[src/rtl/nonce_dispatcher.sv]
`default_nettype none
// ============================================================================
// Module      : nonce_dispatcher
// Description : Hands nonces from a generator to a hash core one at a time
//               and compares each hash against a difficulty target.
// Revision    : 1.0 - initial release
// ============================================================================
module nonce_dispatcher #(
    parameter int HASH_W = 256
) (
    input  logic              clk,
    input  logic              n_rst,
    input  logic              start,
    input  logic              abort,
    input  logic [HASH_W-1:0] target,
    input  logic [31:0]       nonce_in,
    input  logic              overflow_in,
    output logic              gen_enable,
    output logic              gen_reset,
    output logic              job_valid,
    input  logic              job_ready,
    output logic [31:0]       job_nonce,
    input  logic              hash_valid,
    input  logic [HASH_W-1:0] hash,
    output logic              busy,
    output logic              found,
    output logic [31:0]       found_nonce,
    output logic              exhausted,
    output logic [31:0]       hash_count
);

    typedef enum logic [2:0] {
        S_IDLE      = 3'd0,
        S_RESTART   = 3'd1,
        S_ISSUE     = 3'd2,
        S_WAIT_HASH = 3'd3,
        S_FOUND     = 3'd4,
        S_EXHAUSTED = 3'd5
    } state_t;

    state_t      r_state;
    state_t      w_next;
    logic [31:0] r_inflight;
    logic        r_last;
    logic [31:0] r_found_nonce;
    logic [31:0] r_hash_count;
    logic        w_xfer;
    logic        w_result;
    logic        w_hit;
    logic        w_launch;

    assign w_hit = (hash < target);

    always_comb begin
        w_next     = r_state;
        job_valid  = 1'b0;
        job_nonce  = 32'd0;
        gen_enable = 1'b0;
        gen_reset  = 1'b0;
        w_xfer     = 1'b0;
        w_result   = 1'b0;
        w_launch   = 1'b0;
        case (r_state)
            S_IDLE, S_FOUND, S_EXHAUSTED: begin
                if (start) begin
                    w_next   = S_RESTART;
                    w_launch = 1'b1;
                end
            end
            S_RESTART: begin
                gen_reset = 1'b1;
                w_next    = S_ISSUE;
            end
            S_ISSUE: begin
                job_nonce = nonce_in;
                job_valid = 1'b1;
                if (job_ready) begin
                    gen_enable = 1'b1;
                    w_xfer     = 1'b1;
                    w_next     = S_WAIT_HASH;
                end
            end
            S_WAIT_HASH: begin
                if (hash_valid) begin
                    w_result = 1'b1;
                    if (w_hit)
                        w_next = S_FOUND;
                    else if (r_last)
                        w_next = S_EXHAUSTED;
                    else
                        w_next = S_ISSUE;
                end
            end
            default: w_next = S_IDLE;
        endcase
        // Abort overrides everything decided above in the same cycle.
        if (abort) begin
            w_next     = S_IDLE;
            job_valid  = 1'b0;
            gen_enable = 1'b0;
            w_xfer     = 1'b0;
            w_result   = 1'b0;
            w_launch   = 1'b0;
        end
    end

    always_ff @(posedge clk or negedge n_rst) begin
        if (!n_rst) begin
            r_state       <= S_IDLE;
            r_inflight    <= 32'd0;
            r_last        <= 1'b0;
            r_found_nonce <= 32'd0;
            r_hash_count  <= 32'd0;
        end else begin
            r_state <= w_next;
            if (w_launch) begin
                r_hash_count  <= 32'd0;
                r_found_nonce <= 32'd0;
            end
            if (w_xfer) begin
                r_inflight <= nonce_in;
                r_last     <= overflow_in;
            end
            if (w_result) begin
                if (r_hash_count != 32'hFFFF_FFFF)
                    r_hash_count <= r_hash_count + 32'd1;
                if (w_hit)
                    r_found_nonce <= r_inflight;
            end
        end
    end

    assign busy        = (r_state == S_RESTART) || (r_state == S_ISSUE) ||
                         (r_state == S_WAIT_HASH);
    assign found       = (r_state == S_FOUND);
    assign exhausted   = (r_state == S_EXHAUSTED);
    assign found_nonce = r_found_nonce;
    assign hash_count  = r_hash_count;

endmodule
`default_nettype wire

[config.mk]
export PLATFORM = asap7
export DESIGN_NAME = nonce_dispatcher
export DESIGN_NICKNAME = d
export VERILOG_FILES = /design/src/rtl/nonce_dispatcher.sv
export SDC_FILE = /design/constraint.sdc
export NUM_CORES = 1
export LEC_CHECK = 0
export BUFFER_PORTS_ARGS = -buffer_cell BUFx2_ASAP7_75t_R
export CORE_ASPECT_RATIO = 0.6
export CORE_UTILIZATION = 40
export CORNER = WC
export CTS_CLUSTER_SIZE = 24
export DETAILED_ROUTE_END_ITERATION = 12
export HOLD_SLACK_MARGIN = 12.0
export PLACE_DENSITY = 0.71
export SLEW_MARGIN = 5
export SYNTH_ARGS = -nofsm -noshare
export SYNTH_HDL_FRONTEND = slang
export SYNTH_SLANG_ARGS = --single-unit
[constraint.sdc]
# times in ps, capacitances in fF
create_clock -name clk -period 1500 [get_ports clk]
set_input_delay 225 -clock clk [delete_from_list [all_inputs] [get_ports clk]]
set_output_delay 225 -clock clk [all_outputs]
set_load 1 [all_outputs]
Word level (Yosys, flattened, before mapping)
Index checks and enable logic that the tools add are counted.

Output and inout port bits: 102. Register bits after elaboration: 100. Input bits: 551.

Order comparisons: 1. Multiplexer cells: 26. Add/subtract/negate cells: 1. Reductions and logical operators: 5. Equality and inequality tests: 9.

Operators with widths (number): $lt A256 B256 Y1 (1); $mux W32 (7); $add A32 B1 Y32 const B (1); $ne A32 B32 Y1 const B (1); $mux W3 (6); $mux W1 (12); $pmux W3 S4 (1); $ne A3 B3 Y1 const B (3); $eq A3 B2 Y1 const B (2); $eq A3 B3 Y1 const B (2); $eq A3 B1 Y1 const B (1); $logic_not A3 Y1 (1); $reduce_and A3 Y1 (1); $reduce_or A3 Y1 (1); $logic_or A1 B1 Y1 (2).

Depth between registers and ports, before layout
Gate-level depths: netlist of the first run.

Word-level depth: 7. Depth in mapped cells: 13.

Worst setup path before layout of the first run
OpenSTA, ideal clock, no wires.

Path kind: in2reg. Start: in hash[243]. End: reg r_found_nonce[10] (netlist: found_nonce[10]). Arrival: 793.2 ps. Cell stages on the path: 13. Buffers on the path: 2. Slack: 669.4 ps. Cells stage by stage: XNOR2x2 -> OA211x2 -> OA211x2 -> AND4x1 -> AND4x1 -> OA211x2 -> OR4x1 -> OR4x1 -> AO21x1 -> BUFx3 -> BUFx3 -> OR3x1 -> OAI21x1.

Cells in the longest elaborated chain, start to end: 3.

Ends and longest elaborated chain: start, declared (RTL line 24) `input logic [HASH_W-1:0] hash,`; $lt A256 B256 Y1 (RTL line 52) `assign w_hit = (hash < target);`; $mux W32 (RTL line 127) `if (w_hit)`; $mux W32 (RTL line 124) `if (w_result) begin`; end signal, assigned (RTL line 128) `r_found_nonce <= r_inflight;`; end, declared (RTL line 45) `logic [31:0] r_found_nonce;`.

No other way between the ends. A chain may end at the register's enable or synchronous reset.

Final worst setup path of the first run
Start: in hash[110]. End: reg r_found_nonce[19] (netlist: found_nonce[19]).

Same word-level chain as after synthesis.

==> flow_metrics.tcl, run 1 <==
set metrics [dict create \
    start_util_pct 40.4 \
    slew_viol_final 0 \
    wl_um 5940 \
    hp-start "hash_count[31]$_DFF_PN0_" \
    final_cell_mix "BUFx2, INVx1, XNOR2x2" \
    synth_area_per_cell_um2 0.114 \
    irDropWorstVdd_v 0.00122 \
    core_um2 427 \
    cts_max_level 3 \
    clkTransAtPathRegs_ps 25 \
    grt_pass1_wl_um 8660 \
    intPower_mw 0.177 \
    p_sw_share_pct 34.8 \
    die_x_um 28.8 \
    antenna_cells 0 \
    powerDensity_nw_per_um2 1200 \
    outcome "finished, final reports clean" \
    grt_pass1_vias 16300 \
    final_cells 2401 \
    fillCellCount 2343 \
    numCtsBuffers 9 \
    clkPwrFrac_pct 16.0 \
    dp_cells 2385 \
    startpoint "hash[110]" \
    max_cap_viol_count 0 \
    hold_class "flop to flop" \
    yosys_warnings 1 \
    start_kind "input pin" \
    wl_m4_um 1020 \
    async_reset_ff_share_pct 100 \
    postCtsSetupRepairBufs 0 \
    final_hold_viol_count 0 \
    fmax_ghz 0.990 \
    crit_type "input pin to flop" \
    pwr-share-seq_pct 31.9 \
    r2r-start "r_state[2]$_DFFE_PN0P_" \
    ys_seq_area_share_pct 22.0 \
    ff2ff_path_depth 10 \
    yosysUniqueCellTypes 44 \
    clkLatencyLatePin_ps 80 \
    grt_start_max_net_pins 66 \
    switchingPower_mw 0.0958 \
    finalSetupViolCount 0 \
    tightest_slew_ps 261 \
    clock_sinks 100 \
    relSlewSlack_pct 18.5 \
    root_buffer "BUFx8" \
    setup_tns_ps 0 \
    finalCritPeriodShare_pct 67.3 \
    via_per_inst 7.03 \
    reg2reg_setup_slack_ps 587 \
    hpwlAfterDp_um 5360 \
    cts_buffer_depth 2 \
    synth_area_leaders "DFFASRHQNx1, XNOR2x2, INVx1" \
    p_leak_nw 2520 \
    holdPathStages 1 \
    dr.pass1.iters 4 \
    cts_hold_buf 0 \
    gp_congestion 0.655 \
    fin_crit_ps 1010 \
    vias 16900 \
    ant_nets 0 \
    grt.overflow.total 0 \
    synth_top_flop_cell "DFFASRHQNx1" \
    grt_setup_unrepaired "no" \
    route.m3.wl_um 2300 \
    dieArea_um2 521 \
    clock_skew_ps 6.20 \
    fin_nets 2799 \
    synth_cells 1511 \
    synth.largest_area_cell "DFFASRHQNx1" \
    worst_ep_required_time_ps 1542 \
    syn_to_final_growth_pct 32.8 \
    cp_max_fo 35 \
    ys_ff_latch 100 \
    port-buffer-count 652 \
    post_cts_resized 0 \
    wl_m2_um 1890 \
    endpoint_kind "flop" \
    io_pins 653 \
    layout-drive-gt1-share_pct 50.2 \
    synthesis.area_um2 173 \
    grt_usage_pct 13.3 \
    drc 0 \
    drtIter0Drc 355 \
    whs_endpoint "hash_count[31]$_DFF_PN0_" \
    arrival_ps 1052 \
    layout_commonest_cell "BUFx2" \
    combPwrFrac_pct 52.0 \
    rows 59 \
    synth_top_area_share_pct 22.0 \
    cts_tree "done" \
    die_h_um 18.1 \
    rr_endpoint "hash_count[23]$_DFF_PN0_" \
    drt-wirelength-per-cell_um 2.47 \
]
worst max path at each step:
stage	to	slack, ps	depth (start not counted)
finish	found_nonce[19]$_DFF_PN0_	490	13
global route	found_nonce[20]$_DFF_PN0_	469	13
CTS	found_nonce[19]$_DFF_PN0_	506	13
detailed placement	found_nonce[14]$_DFF_PN0_	420	13
global placement	found_nonce[18]$_DFF_PN0_	428	13
floorplan	found_nonce[10]$_DFF_PN0_	669	13
stage by stage:
step	setup WS (ps)	hold slack, ps	total power [mW]	area, µm²	utilization [%]
finish	490	83.6	0.276	229	53.7
global route	469	87.9	0.286	229	53.7
CTS	506	85.2	0.276	229	53.7
detailed placement	420	85.2	0.232	227	53.1
global placement	428	84.3	0.230	227	53.1
floorplan	669	81.2	0.183	177	-
power by group through the flow:
| stage | Sequential [mW] | Clock (mW) | Combinational (mW) |
|---|---|---|---|
| 6_report | 0.0880 | 0.0442 | 0.143 |
| 5_1_grt | 0.0889 | 0.0467 | 0.150 |
| 4_1_cts | 0.0879 | 0.0445 | 0.143 |
| 3_5_place_dp | 0.0889 | 0 | 0.143 |
| 3_3_place_gp | 0.0885 | 0 | 0.141 |
| 2_1_floorplan | 0.0854 | 0 | 0.0974 |
area by class of cell:
cell class / instances / area (µm²) / area share [%]
Sequential cell: 100 / 37.9 / 16.5
Inverter: 380 / 16.7 / 7.28
Multi-Input combinational cell: 998 / 115 / 50.3
Tap cell: 148 / 4.32 / 1.88
Timing Repair Buffer: 659 / 48.1 / 21.0
Tie cell: 100 / 4.37 / 1.91
Clock buffer: 14 / 2.27 / 0.993
Clock inverter: 2 / 0.190 / 0.0827
sequential cells by signal, indices dropped and copies added (netlist names):
name,count
hash_count,32
found_nonce,32
r_state,3
r_inflight,32
r_last,1
cells in the mapped netlist, types with 4 or more instances:
master,instances
AND2x2,102
AND3x1,55
AND4x1,27
AND5x1,8
AO21x1,120
AO221x1,28
AO22x1,55
AO31x2,5
AOI211x1,4
AOI21x1,21
AOI221x1,5
AOI22x1,16
BUFx2,22
BUFx3,6
DFFASRHQNx1,100
INVx1,379
MAJx2,55
NAND2x1,32
NOR2x1,45
OA211x2,79
OA21x2,34
OA22x2,7
OAI21x1,42
OAI22x1,6
OR2x2,13
OR3x1,50
OR4x1,16
OR5x1,4
XNOR2x1,8
XNOR2x2,134
XOR2x2,15
per-layer routing:
layer / GRT usage [%] / up-vias / part of all wire [%]
M6: 0.561 / 8 / 0.44
M1: - / 6453 / -
M7: 0 / - / 0
M3: 22.0 / 1428 / 39
M4: 8.95 / 508 / 17
M2: 26.7 / 8483 / 32
M5: 8.58 / 8 / 12
kinds of logic after synthesis:
logic type	share of synthesized area (%)
AOI/OAI and AO/OA	29.3
xor gates and xnor gates	14.7
adders and majority gates	4.18
buffers and inverters	11.2
DFF	22.0
other	0.0254
and+or+nand+nor	18.7
critical path, stage by stage:
cell,delay [ps]
BUFx2,31
XNOR2x2,45
OA211x2,40
AND4x1,46
AND5x1,69
AND4x1,72
AND3x1,45
OA31x2,40
OR4x1,28
AO21x2,109
NOR2x2,140
BUFx2,103
OAI21x1,35
(Power assumes the default switching activity.)
==> run 2: changes to the inputs <==
Settings changed: ABC_AREA set to 1.
Clock period 1500 ps to 910 ps, I/O delays scaled along.
==> flow_metrics.tcl, run 2 <==
set metrics [dict create \
    outcome "finished, final reports clean" \
    numCtsBuffers 9 \
    start_kind "flop" \
    m4_usage_pct 8.28 \
    fillCellCount 2703 \
    die_h_um 19.4 \
    grt_use_m2_pct 19.8 \
    finalSetupViolCount 0 \
    r2r-start "r_state[1]$_DFFE_PN0P_" \
    finalCritPeriodShare_pct 73.0 \
    worst_ep_required_time_ps 774 \
    grt-busiest-layer "M3" \
    crit_type "flop to primary output" \
    hold_class "input pin to asynchronous set/reset pin" \
    rr_endpoint "hash_count[27]$_DFF_PN0_" \
    io_pins 653 \
    irDropWorstVdd_v 0.00105 \
    die_x_um 30.9 \
    root_buffer "BUFx8" \
    drtIter0Drc 178 \
    core_um2 499 \
    rows 64 \
    synth_top_flop_cell "DFFASRHQNx1" \
    ant_nets 0 \
    synth_area_per_cell_um2 0.111 \
    synth.largest_area_cell "DFFASRHQNx1" \
    cts_tree "done" \
    ys_ff_latch 100 \
    cts_hold_buf 0 \
    grt_util_m3_pct 22.2 \
    gp_congestion 0.642 \
    p_leak_nw 2720 \
    postCtsSetupRepairBufs 0 \
    critPathTopFamily "buffers and inverters" \
    reg2reg_setup_slack_ps 280 \
    grt_pass1_vias 17600 \
    grt_usage_pct 11.6 \
    drt-wirelength-per-cell_um 2.15 \
    cts_buffer_depth 2 \
    final_hold_viol_count 0 \
    ff2ff_path_depth 10 \
    final_cell_mix "BUFx2, INVx1, NOR2x1" \
    port-buffer-count 652 \
    setup_tns_ps 0 \
    synth_cells 1816 \
    crit_end "gen_enable" \
    yosysUniqueCellTypes 43 \
    slew_viol_final 0 \
    relSlewSlack_pct 21.7 \
    synth_area_leaders "DFFASRHQNx1, NOR2x1, OAI21x1" \
    synth_commonest_cells "INVx1, NOR2x1, NAND2x1, OAI21x1, XOR2x2" \
    via_per_inst 6.40 \
    crit_slowest_cell "DFFASRHQNx1" \
    cp_max_fo 35 \
    layout-drive-gt1-share_pct 39.9 \
    worst-path-stages 5 \
    grt.overflow.total 0 \
    max_cap_viol_count 0 \
    grt_setup_unrepaired "no" \
    fin_crit_ps 664 \
    utilization_pct 51.8 \
    dr.pass1.iters 4 \
    clock_skew_ps 7.40 \
    yosys_warnings 1 \
    start_util_pct 40.3 \
    clkTransAtPathRegs_ps 32 \
    hpwlAfterDp_um 5410 \
    grt_start_max_net_pins 67 \
    fmax_ghz 1.51 \
    dieArea_um2 599 \
    grt_pass1_wl_um 8760 \
    clock_sinks 100 \
    antenna_cells 0 \
    drc 0 \
    clkLatencyLatePin_ps 81 \
    startpoint "r_state[1]$_DFFE_PN0P_" \
    fin_nets 3111 \
    holdWs_ps 69.7 \
    wl_um 5860 \
    cpPeakStageDelay_ps 120 \
    ys_seq_area_share_pct 18.8 \
    synthesis.area_um2 201 \
    vias 17500 \
    arrival_ps 528 \
    syn_to_final_growth_pct 28.6 \
    endpoint_kind "primary output" \
    powerDensity_nw_per_um2 1610 \
    tightest_slew_ps 251 \
    synth_top_area_share_pct 18.8 \
    cp_cell_sequence "INVx1 > AND3x1 > BUFx2 > AND3x1 > BUFx2" \
    async_reset_ff_share_pct 100 \
    cts_max_level 3 \
    post_cts_resized 0 \
    synthMostInstantiatedCell "INVx1" \
    cp_num_buf_inv 3 \
    layout_commonest_cell "BUFx2" \
]
## run 2: changes by cell type after synthesis, moves of 28 or more
| cell | before | now |
|---|---|---|
| AND2x2 | 102 | 60 |
| AO21x1 | 120 | 48 |
| AO221x1 | 28 | 0 |
| AO22x1 | 55 | 1 |
| AOI21x1 | 21 | 74 |
| INVx1 | 379 | 418 |
| NAND2x1 | 32 | 219 |
| NAND3x1 | 1 | 39 |
| NOR2x1 | 45 | 243 |
| OA211x2 | 79 | 1 |
| OAI21x1 | 42 | 174 |
| OR3x1 | 50 | 10 |
| XNOR2x2 | 134 | 39 |
| XOR2x2 | 15 | 105 |
## run 2: logic make-up after synthesis
| logic type | Yosys count | synth area share [%] |
|---|---|---|
| AND/OR/NAND/NOR | 660 | 31.5 |
| buffers and inverters | 457 | 10.8 |
| AO/OA/AOI/OAI | 367 | 21.3 |
| XOR/XNOR | 162 | 13.0 |
| flip-flops | 100 | 18.8 |
| adder cells (fa/ha/maj) | 69 | 4.50 |
| other | 1 | 0.0217 |
## run 2: through the flow
step / worst slack (ps) / power, mW / std cells / instance area (µm²)
after floorplan: 354 / 0.278 / 1915 / 205
after global placement: 158 / 0.342 / 2710 / 256
after detailed placement: 153 / 0.346 / 2710 / 256
after CTS: 241 / 0.418 / 2726 / 259
after global routing: 220 / 0.433 / 2726 / 259
final: 246 / 0.416 / 2726 / 259
## run 2: per-layer routing
metal	wire length, µm	vias up
M1	-	6953
M2	1650	8780
M3	2540	1177
M4	960	513
M5	661	24
M6	50	12
M7	1	-
## run 2: final cells by class
| class | instances | area [µm²] | share of cell area [%] |
|---|---|---|---|
| timing repair buffer | 659 | 48.2 | 18.6 |
| clock inverter | 6 | 1.04 | 0.400 |
| inverter | 432 | 19.2 | 7.41 |
| sequential | 100 | 37.9 | 14.7 |
| multi-input combinational | 1258 | 141 | 54.7 |
| clock buffer | 10 | 1.78 | 0.688 |
| tie | 100 | 4.37 | 1.69 |
| tap | 161 | 4.69 | 1.82 |
## run 2: report_power, final
group          internal (mW)  total (mW)  switching (mW)
sequential             0.105       0.124          0.0186
combinational          0.110       0.221           0.108
clock                 0.0336      0.0721          0.0384
total                  0.248       0.416           0.165
## run 2: worst min-delay path by stage
stage,startpoint,endpoint
after floorplan,hash_count[23]$_DFF_PN0_,hash_count[23]$_DFF_PN0_
after global placement,r_inflight[23]$_DFFE_PN0P_,found_nonce[23]$_DFF_PN0_
after detailed placement,r_inflight[2]$_DFFE_PN0P_,found_nonce[2]$_DFF_PN0_
after CTS,n_rst,hash_count[19]$_DFF_PN0_
after global routing,n_rst,hash_count[19]$_DFF_PN0_
final,n_rst,hash_count[19]$_DFF_PN0_
==> run 3: changes to the inputs <==
Settings changed: ABC_AREA 1 to 0.
Clock period 910 ps to 687 ps, I/O delays scaled along.
==> flow_metrics.tcl, run 3 (same netlist as run 1, synthesis figures left out) <==
set metrics [dict create \
    outcome "finished, final reports clean" \
    antenna_cells 0 \
    grt_setup_unrepaired "no" \
    clock_skew_ps 6.24 \
    hpwlAfterDp_um 5760 \
    start_kind "input pin" \
    dieArea_um2 521 \
    root_buffer "BUFx8" \
    drt-wirelength-per-cell_um 2.48 \
    via_per_inst 6.96 \
    clkLatencyLatePin_ps 83 \
    max_cap_viol_count 0 \
    dr.pass1.iters 4 \
    rows 59 \
    finalWorstSetupSlack_ps 15.0 \
    grt.overflow.total 0 \
    fmax_ghz 1.49 \
    relSlewSlack_pct 32.2 \
    syn_to_final_growth_pct 39.7 \
    hold_class "input pin to flop" \
    worst_ep_required_time_ps 736 \
    wl_um 6330 \
    layout_commonest_cell "BUFx2" \
    holdPathStages 2 \
    total_power_mw 0.613 \
    clock_sinks 100 \
    hp-start "nonce_in[20]" \
    die_x_um 28.8 \
    cts_max_level 3 \
    numCtsBuffers 9 \
    die_h_um 18.1 \
    gp_congestion 0.695 \
    clkTransAtPathRegs_ps 31 \
    dp_cells 2533 \
    place_ws_ps -68.0 \
    start_util_pct 40.4 \
    final_hold_viol_count 0 \
    cts_tree "done" \
    fin_crit_ps 672 \
    fin_nets 2947 \
    final_cell_mix "BUFx2, INVx1, XNOR2x2" \
    arrival_ps 721 \
    rr_endpoint "hash_count[23]$_DFF_PN0_" \
    grt_pass1_vias 17100 \
    finalSetupViolCount 0 \
    whs_endpoint "r_inflight[20]$_DFFE_PN0P_" \
    grt_pass1_wl_um 9160 \
    layout-drive-gt1-share_pct 53.4 \
    endpoint_kind "flop" \
    slew_viol_final 0 \
    setup_tns_ps 0 \
    ant_nets 0 \
    p_leak_nw 2710 \
    io_pins 653 \
    grt_usage_pct 14.2 \
    drc 0 \
    core_um2 427 \
    crit_type "input pin to flop" \
    grt_start_max_net_pins 59 \
    ff2ff_path_depth 10 \
    drtIter0Drc 287 \
    port-buffer-count 652 \
    r2r-start "r_state[0]$_DFFE_PN0P_" \
    powerDensity_nw_per_um2 2540 \
    holdWs_ps 50.3 \
    irDropWorstVdd_v 0.00358 \
    cts_buffer_depth 2 \
    final_cells 2549 \
    vias 17700 \
    finalCritPeriodShare_pct 97.8 \
    fillCellCount 2401 \
    cp_max_fo 6 \
    tightest_slew_ps 217 \
    reg2reg_setup_slack_ps 23 \
]
[run 3: cell types whose count changed in the layout (fill, tap and decap cells not counted), sizes merged, moves of 41 or more]
cell,previous run,this run
AND2,61,102
OA211,1,79
AO21,48,121
NAND2,229,33
NOR2,256,46
AOI21,74,21
INV,436,383
BUF,669,816
AO22,1,55
NAND3,42,1
XOR2,114,15
OAI21,174,42
XNOR2,48,142
[run 3: what timing repair did]
action	in CTS	in global routing
setup endpoints to repair	0	2
resized for setup	0	1
setup buffers	0	0
hold buffers	0	0
[run 3: worst max path at each step]
stage | from | endpoint | slack (ps) | cells past startpoint
detailed placement | target[117] | found_nonce[13]$_DFF_PN0_ | -68 | 14
floorplan | r_state[0]$_DFFE_PN0P_ | hash_count[23]$_DFF_PN0_ | -22 | 11
CTS | target[117] | found_nonce[8]$_DFF_PN0_ | 21 | 14
global placement | target[117] | found_nonce[15]$_DFF_PN0_ | -61 | 14
global route | r_state[0]$_DFFE_PN0P_ | hash_count[23]$_DFF_PN0_ | 3 | 10
finish | target[117] | found_nonce[15]$_DFF_PN0_ | 15 | 14
[run 3: per-layer routing]
layer	up-vias	wire length [µm]	track usage [%]
M7	-	0	0
M6	10	45	0.923
M5	24	664	7.90
M4	538	1140	10.5
M3	1492	2480	24.3
M2	8928	1990	27.7
M1	6747	-	-
[run 3: worst max-delay path, cell delays in order]
cell and delay (ps):
BUFx2 23, INVx1 38, OA211x2 59, AND4x1 48
AND5x1 74, AND4x2 71, AND3x1 42, OA31x2 41
OR4x1 28, AO21x2 41, BUFx2 36, NOR2x2 28
BUFx2 61, OAI21x1 22
[run 3: area by class of cell]
class	instances	area (µm²)	area share, %
Timing Repair Buffer	807	59.3	24.6
Tap cell	148	4.32	1.79
Multi-Input combinational cell	998	115	47.8
Tie cell	100	4.37	1.81
Clock inverter	7	1.66	0.689
Inverter	380	16.7	6.92
Sequential cell	100	37.9	15.7
Clock buffer	9	1.57	0.653
[run 3: through the flow]
stage                     area (µm²)  utilization [%]
after floorplan                  177                -
after global placement           238             55.7
after detailed placement         238             55.7
after CTS                        241             56.5
after global routing             241             56.5
final                            241             56.5
[run 3: power by group]
part	leakage [nW]	total [mW]	switching, mW	internal (mW)
clock	43.6	0.0955	0.0541	0.0414
combinational	2460	0.328	0.141	0.185
sequential	206	0.189	0.0277	0.161
